<file path="src/rtl/seq_detect_param_if.sv">
// Serial input / match output bundle for seq_detect_param.
// master drives the stream and controls; slave is the detector.
interface seq_detect_param_if #(
   parameter int W     = 4,
   parameter int CNT_W = 8
);
   logic             x;
   logic             x_valid;
   logic             overlap;
   logic             pat_load;
   logic [W-1:0]     pat_in;
   logic             cnt_clr;
   logic             z;
   logic [CNT_W-1:0] match_cnt;

   modport master (
      output x, x_valid, overlap, pat_load, pat_in, cnt_clr,
      input  z, match_cnt
   );

   modport slave (
      input  x, x_valid, overlap, pat_load, pat_in, cnt_clr,
      output z, match_cnt
   );
endinterface

</file>
<file path="src/rtl/seq_detect_param.sv">
// Parametrised serial pattern detector with run-time reload.
// Define SEQ_DETECT_MATCH_CNT_EN to build the saturating match counter.
module seq_detect_param #(
   parameter int           W       = 4,
   parameter logic [W-1:0] PATTERN = 4'b1001,
   parameter int           CNT_W   = 8
) (
   input logic              clk,
   input logic              rst,
   seq_detect_param_if.slave bus
);
   localparam int FW = $clog2(W + 1);
   localparam logic [FW-1:0] FULL = FW'(W);

   logic [W-1:0]  pat_q, pat_d;
   logic [W-1:0]  hist_q, hist_d;
   logic [FW-1:0] fill_q, fill_d;
   logic [FW-1:0] fill_inc;
   logic          z_q, z_d;
   logic          match;

   // State register: pattern, history, fill level and match pulse
   always_ff @(posedge clk) begin
      if (rst) begin
         pat_q  <= PATTERN;
         hist_q <= '0;
         fill_q <= '0;
         z_q    <= 1'b0;
      end else begin
         pat_q  <= pat_d;
         hist_q <= hist_d;
         fill_q <= fill_d;
         z_q    <= z_d;
      end
   end

   // Next state: reload wins over data; a match needs a full window
   always_comb begin
      pat_d    = pat_q;
      hist_d   = hist_q;
      fill_d   = fill_q;
      fill_inc = fill_q;
      match    = 1'b0;
      z_d      = 1'b0;
      if (bus.pat_load) begin
         pat_d  = bus.pat_in;
         hist_d = '0;
         fill_d = '0;
      end else if (bus.x_valid) begin
         hist_d   = {hist_q[W-2:0], bus.x};
         fill_inc = (fill_q == FULL) ? FULL : fill_q + 1'b1;
         match    = (hist_d == pat_q) && (fill_inc == FULL);
         fill_d   = (match && !bus.overlap) ? '0 : fill_inc;
         z_d      = match;
      end
   end

   // Output: registered match pulse
   assign bus.z = z_q;

`ifdef SEQ_DETECT_MATCH_CNT_EN
   logic [CNT_W-1:0] cnt_q, cnt_d;

   // Counter next value: clear yields 1 if a match lands with it
   always_comb begin
      cnt_d = cnt_q;
      if (bus.cnt_clr)
         cnt_d = match ? CNT_W'(1) : '0;
      else if (match && (cnt_q != '1))
         cnt_d = cnt_q + 1'b1;
   end

   // Counter register
   always_ff @(posedge clk) begin
      if (rst) cnt_q <= '0;
      else     cnt_q <= cnt_d;
   end

   assign bus.match_cnt = cnt_q;
`else
   logic unused_cnt_clr;
   assign unused_cnt_clr = bus.cnt_clr;
   assign bus.match_cnt  = '0;
`endif
endmodule

</file>
<file path="src/flat_wrapper.sv">
// flat-port wrapper written by rule: the top's interface ports become plain ports
module seq_detect_param_flat 
#(
   parameter int           W       = 4,
   parameter logic [W-1:0] PATTERN = 4'b1001,
   parameter int           CNT_W   = 8
)
  (clk, rst, bus_x, bus_x_valid, bus_overlap, bus_pat_load, bus_pat_in, bus_cnt_clr, bus_z, bus_match_cnt);
  seq_detect_param_if #(.W(W), .CNT_W(CNT_W)) bus_i ();
  input logic clk;
  input logic rst;
  input wire logic [$bits(bus_i.x)-1:0] bus_x;
  input wire logic [$bits(bus_i.x_valid)-1:0] bus_x_valid;
  input wire logic [$bits(bus_i.overlap)-1:0] bus_overlap;
  input wire logic [$bits(bus_i.pat_load)-1:0] bus_pat_load;
  input wire logic [$bits(bus_i.pat_in)-1:0] bus_pat_in;
  input wire logic [$bits(bus_i.cnt_clr)-1:0] bus_cnt_clr;
  output wire logic [$bits(bus_i.z)-1:0] bus_z;
  output wire logic [$bits(bus_i.match_cnt)-1:0] bus_match_cnt;
  assign bus_i.x = bus_x;
  assign bus_i.x_valid = bus_x_valid;
  assign bus_i.overlap = bus_overlap;
  assign bus_i.pat_load = bus_pat_load;
  assign bus_i.pat_in = bus_pat_in;
  assign bus_i.cnt_clr = bus_cnt_clr;
  assign bus_z = bus_i.z;
  assign bus_match_cnt = bus_i.match_cnt;
  seq_detect_param #(.W(W), .PATTERN(PATTERN), .CNT_W(CNT_W)) u_core (.clk(clk), .rst(rst), .bus(bus_i));
endmodule
</file>
<file path="config.mk">
export PLATFORM = asap7
export DESIGN_NAME = seq_detect_param_flat
export DESIGN_NICKNAME = d
export VERILOG_FILES = /design/src/rtl/seq_detect_param_if.sv /design/src/rtl/seq_detect_param.sv /design/src/flat_wrapper.sv
export SDC_FILE = /design/constraint.sdc
export NUM_CORES = 1
export LEC_CHECK = 0
export ABC_AREA = 1
export BUFFER_PORTS_ARGS = -buffer_cell BUFx4_ASAP7_75t_R
export CELL_PAD_IN_SITES_DETAIL_PLACEMENT = 1
export CELL_PAD_IN_SITES_GLOBAL_PLACEMENT = 2
export CORE_MARGIN = 0.75
export CORE_UTILIZATION = 31
export CORNER = TC
export CTS_CLUSTER_DIAMETER = 5
export DETAILED_ROUTE_END_ITERATION = 12
export PLACE_DENSITY = 0.84
export SLEW_MARGIN = 15
export SYNTH_ARGS = -nofsm -noshare
export SYNTH_HDL_FRONTEND = slang
export SYNTH_SLANG_ARGS = --single-unit
</file>
<file path="constraint.sdc">
# times in ps, capacitances in fF
create_clock -name clk -period 245 [get_ports clk]
set_input_delay 49 -clock clk [delete_from_list [all_inputs] [get_ports clk]]
set_output_delay 49 -clock clk [all_outputs]
set_load 1 [all_outputs]
</file>
==> Word-level counts from Yosys, hierarchy flattened <==
Cells that the tools add are included.
{ "totals": {"elab_cells": 16, "reg_bits": 11, "input_bits": 11} }
{ "op_classes": {"n_mux": 2, "eq_ne": 3, "bitwise_logic": 1, "n_addsub": 1, "reduce_logical": 5} }
{ "ops": {"columns": ["cell", "n"], "rows": [
  ["$eq 3x3->1 const B", 2],
  ["$mux 3", 2],
  ["$eq 4x4->1", 1],
  ["$add 3x1->3 const B", 1],
  ["$reduce_or 3->1", 1],
  ["$logic_and 1x1->1", 2],
  ["$reduce_or 2->1", 1],
  ["$logic_not 1->1", 1],
  ["$not 1->1", 1]
]} }

==> Longest topological paths before layout <==
{ "logic_depth": {"depth_word": 6, "mapped_depth": 6, "depth_no_buf": 6} }

==> Worst setup path before layout <==
OpenSTA, ideal clock, no wires.
{ "synth_timing": {"path_type": "flip-flop to flip-flop", "start": "register u_core.fill_q[0]", "end": "register u_core.fill_q[2]", "arrival_time_ps": 164.1, "n_path_buf": 0, "setup_ps": 20.7, "path_stages_with_launch": 7, "slack_ps": 60.2, "path_cell_list": "DFFHQNx1 > AND2x4 > NAND2x2 > NAND2x1 > NAND2x1 > NOR2x1 > AOI21x1"} }
{ "synth_via": {"elab_chain_len": 6} }
{ "synth_rtl": {"columns": ["item", "line", "text"], "rows": [
  ["start: declaration", "seq_detect_param.sv:17", "logic [FW-1:0] fill_q, fill_d;"],
  ["start signal: assignment", "seq_detect_param.sv:32", "fill_q <= fill_d;"],
  ["$add 3x1->3 or $eq 3x3->1 (tied branches)", "seq_detect_param.sv:51", "fill_inc = (fill_q == FULL) ? FULL : fill_q + 1'b1;"],
  ["$mux 3 (*)", "seq_detect_param.sv:51", null],
  ["$eq 3x3->1", "seq_detect_param.sv:52", "match = (hist_d == pat_q) && (fill_inc == FULL);"],
  ["$logic_and 1x1->1", "seq_detect_param.sv:52", null],
  ["$logic_and 1x1->1", "seq_detect_param.sv:53", "fill_d = (match && !bus.overlap) ? '0 : fill_inc;"],
  ["$mux 3 (*)", "seq_detect_param.sv:53", null]
]} }
Mark *: on every way between the ends. The rest lies on a longest branch, timed or not.
A chain may end at the register's enable or synchronous reset.

==> Worst setup path in the final report <==
Ends and elaborated chain as after synthesis.

==> impl_results.md <==
- Clock root buffer: BUFx2
- Area of the multi-input gates: 4.666 um^2
- Total GRT Usage: 0.03705
- Post-synthesis simple-gate area fraction: 0.2504
- GP Congestion: 0.4588
- Yosys warns: 1
- Avg Inst Size Synth: 0.1251 um^2
- Starting Density: 0.3143
- Final Hold Violating Endpoints: 0
- Max Slew Vio Count: 0
- FP Rows: 20
- Worst stage delay on the critical path: 75 ps
- Placeable Area: 29.45 um^2
- Die area: 48.50 um^2
- HP Start: bus_pat_load
- XOR/XNOR Fraction of Synth Area: 0.03465
- H-Tree Depth: 1
- Post-CTS Resized: 0
- DP Wirelength: 110.9 um
- Mapped Cells: 74
- Place WS: 52.82 ps
- Placed Cells incl. Taps: 121
- Drt drc: 0
- Synth top area cells: DFFHQNx1 (35%), OA21x2 (9.9%), BUFx2 (6.3%), INVx1 (5.2%), NAND2x1 (4.7%)
- Hold Crit Depth: 2
- Yosys cell types: 24
- Slew @ Worst Pin: 58.92 ps
- Reg-to-reg critical path endpoint: u_core.fill_q[2]
- Status: finished, final reports clean
- Total number of vias: 555
- Maximum buffer depth of the clock tree: 2
- Post-synth top area share: 0.3465
- Grt ovf: 0
- Wirelength, routed: 126 um
- Most frequent cells in the layout: INVx1 (11), DFFHQNx1 (11), BUFx4 (10), OA21x2 (9), TIELOx1 (8)
- Slowest CP cell: DFFHQNx1
- Crit-path max FO: 5
- Critical path startpoint category: flip-flop
- Post-route worst setup slack: 57.36 ps
- CTS Buf Count: 3
- Pwr dens: 9986 mW/mm^2
- Final Net Count: 97
- Clk sink count: 11
- Die W: 6.964 um
- Reg2reg start: u_core.fill_q[0]
- DRT Pass-1 Iters: 2
- Worst Path Buf+Inv: 0
- Crit end category: flip-flop
- Largest family of logic cells by synthesized area: simple AND/OR/NAND/NOR gates
- Sequential share of the synthesized area: 0.3465
- Tcrit/Tclk final: 0.7659
- Setup TNS: 0 ps
- Worst vdd ir: 3048 uV
- Port Buffer Count: 10
- Clock transition at path regs: 22 ps
- FF-to-FF path depth: 6
- Achievable frequency: 5329 MHz
- Leakage: 8.834 nW
- Worst path cell trace: AND2x4 > NAND2x2 > NAND2x1 > NAND2x1 > NOR2x1 > AOI21x1
- Initial detailed-routing violation count: 1
- Yosys reg bits: 11
- Cell Count, Final, Fillers Out: 125
- Clock Latency Late Sink: 40 ps
- Compound-Gate Fraction of Synth Area: 0.2189
- Post-CTS setup buffers: 0
- Cell count along the critical path: 6
- Adder-cell share of the synthesized area: 0
- Post-DR vias/cell: 4.440
- Area growth from synthesis to layout: 21.58%
- Hold Path End: u_core.pat_q[3]
- Slew margin rel.: 0.8159
- CP top delay family: simple AND/OR/NAND/NOR gates
- Mapped Area: 9.258 um^2
- Fill cell count: 192
- Critical Path Most Common Cell: NAND2x1
- Ports: 20
- Crit path required time: 276 ps
- Tightest Hold Check Type: in -> reg
- Share of layout cells above drive strength 1: 0.4000
- Clock Skew: 2.566 ps
- Vias in the first global route: 581
- Finish-stage setup viols: 0
- Yosys top cell by area: DFFHQNx1
- RSZ-0062 raised after global routing: no
- Number of max-cap violations: 0
- Die H: 6.964 um
- Drt wl/cell: 1.008 um
- Reg2reg setup slack: 57 ps
- Crit path kind: reg -> reg
- Worst hold margin: 30.46 ps
- Cts-stage hold buffer count: 0
- Crit path arrival time: 218 ps
- CTS tree: done
- ANT nets after route: 0
- Reg area: 3.208 um^2
- Largest net degree at the start of global routing: 9
- First-pass GRT wire length: 228 um
- Min Tclk post-route: 187.6 ps
- Number of diodes: 0
## layer usage
metal / track usage / wire length, um / up-vias
M6: 0 / 0 / 0
M5: 0.02660 / 8 / 0
M3: 0.06759 / 56 / 32
M1: - / - / 238
M4: 0.01969 / 13 / 10
M2: 0.07028 / 47 / 275
M7: 0 / 0 / -
## stage by stage
stage	instance area, um^2	utilization	power [mW]
3_5_place_dp	10.96	0.3723	0.07998
5_1_grt	11.26	0.3822	0.1167
2_1_floorplan	9.564	-	0.07713
6_report	11.26	0.3822	0.1124
3_3_place_gp	10.96	0.3723	0.07980
4_1_cts	11.26	0.3822	0.1132
## synth_stat cells, drive strengths merged
cell type and n:
OR4 1, AND3 1, DFFHQN 11, NOR3 1, TIELO 1, NAND2 6, AOI21 3, OA21 9
INV 12, BUF 10, OA211 2, XNOR2 1, NAND3 2, XOR2 1, OAI21 3, AO21 2
AND2 2, NOR2 6
## worst max-delay path by stage
stage                      from  slack [ps]          endpoint
2_1_floorplan  u_core.fill_q[0]          60  u_core.fill_q[2]
3_3_place_gp   u_core.fill_q[0]          54  u_core.fill_q[2]
3_5_place_dp   u_core.fill_q[0]          53  u_core.fill_q[2]
4_1_cts        u_core.fill_q[0]          57  u_core.fill_q[2]
5_1_grt        u_core.fill_q[0]          48  u_core.fill_q[2]
6_report       u_core.fill_q[0]          57  u_core.fill_q[2]
## where the power goes
group	switching [mW]	internal [mW]
sequential	0.00233	0.0554
combinational	0.00997	0.0102
clock	0.0180	0.0165
## sequential cells by signal (all words and copies together) (netlist names)
name           cells
u_core.bus.z       1
u_core.hist_q      3
u_core.pat_q       4
u_core.fill_q      3
## kinds of logic (layout without fill, tap and decap cells)
logic type	Yosys count	after routing
AOI/OAI and AO/OA	19	19
other	1	8
buffers and inverters	22	26
DFF	11	11
and+or+nand+nor	19	19
xor gates and xnor gates	2	2
## cell type report
class | instances | share of cell area
Clock buffer | 4 | 0.02591
Inverter | 12 | 0.04922
Multi-Input combinational cell | 40 | 0.4145
Sequential cell | 11 | 0.2850
Tap cell | 40 | 0.1036
Tie cell | 8 | 0.03109
Timing Repair Buffer | 10 | 0.09067
(Power assumes the default switching activity.)
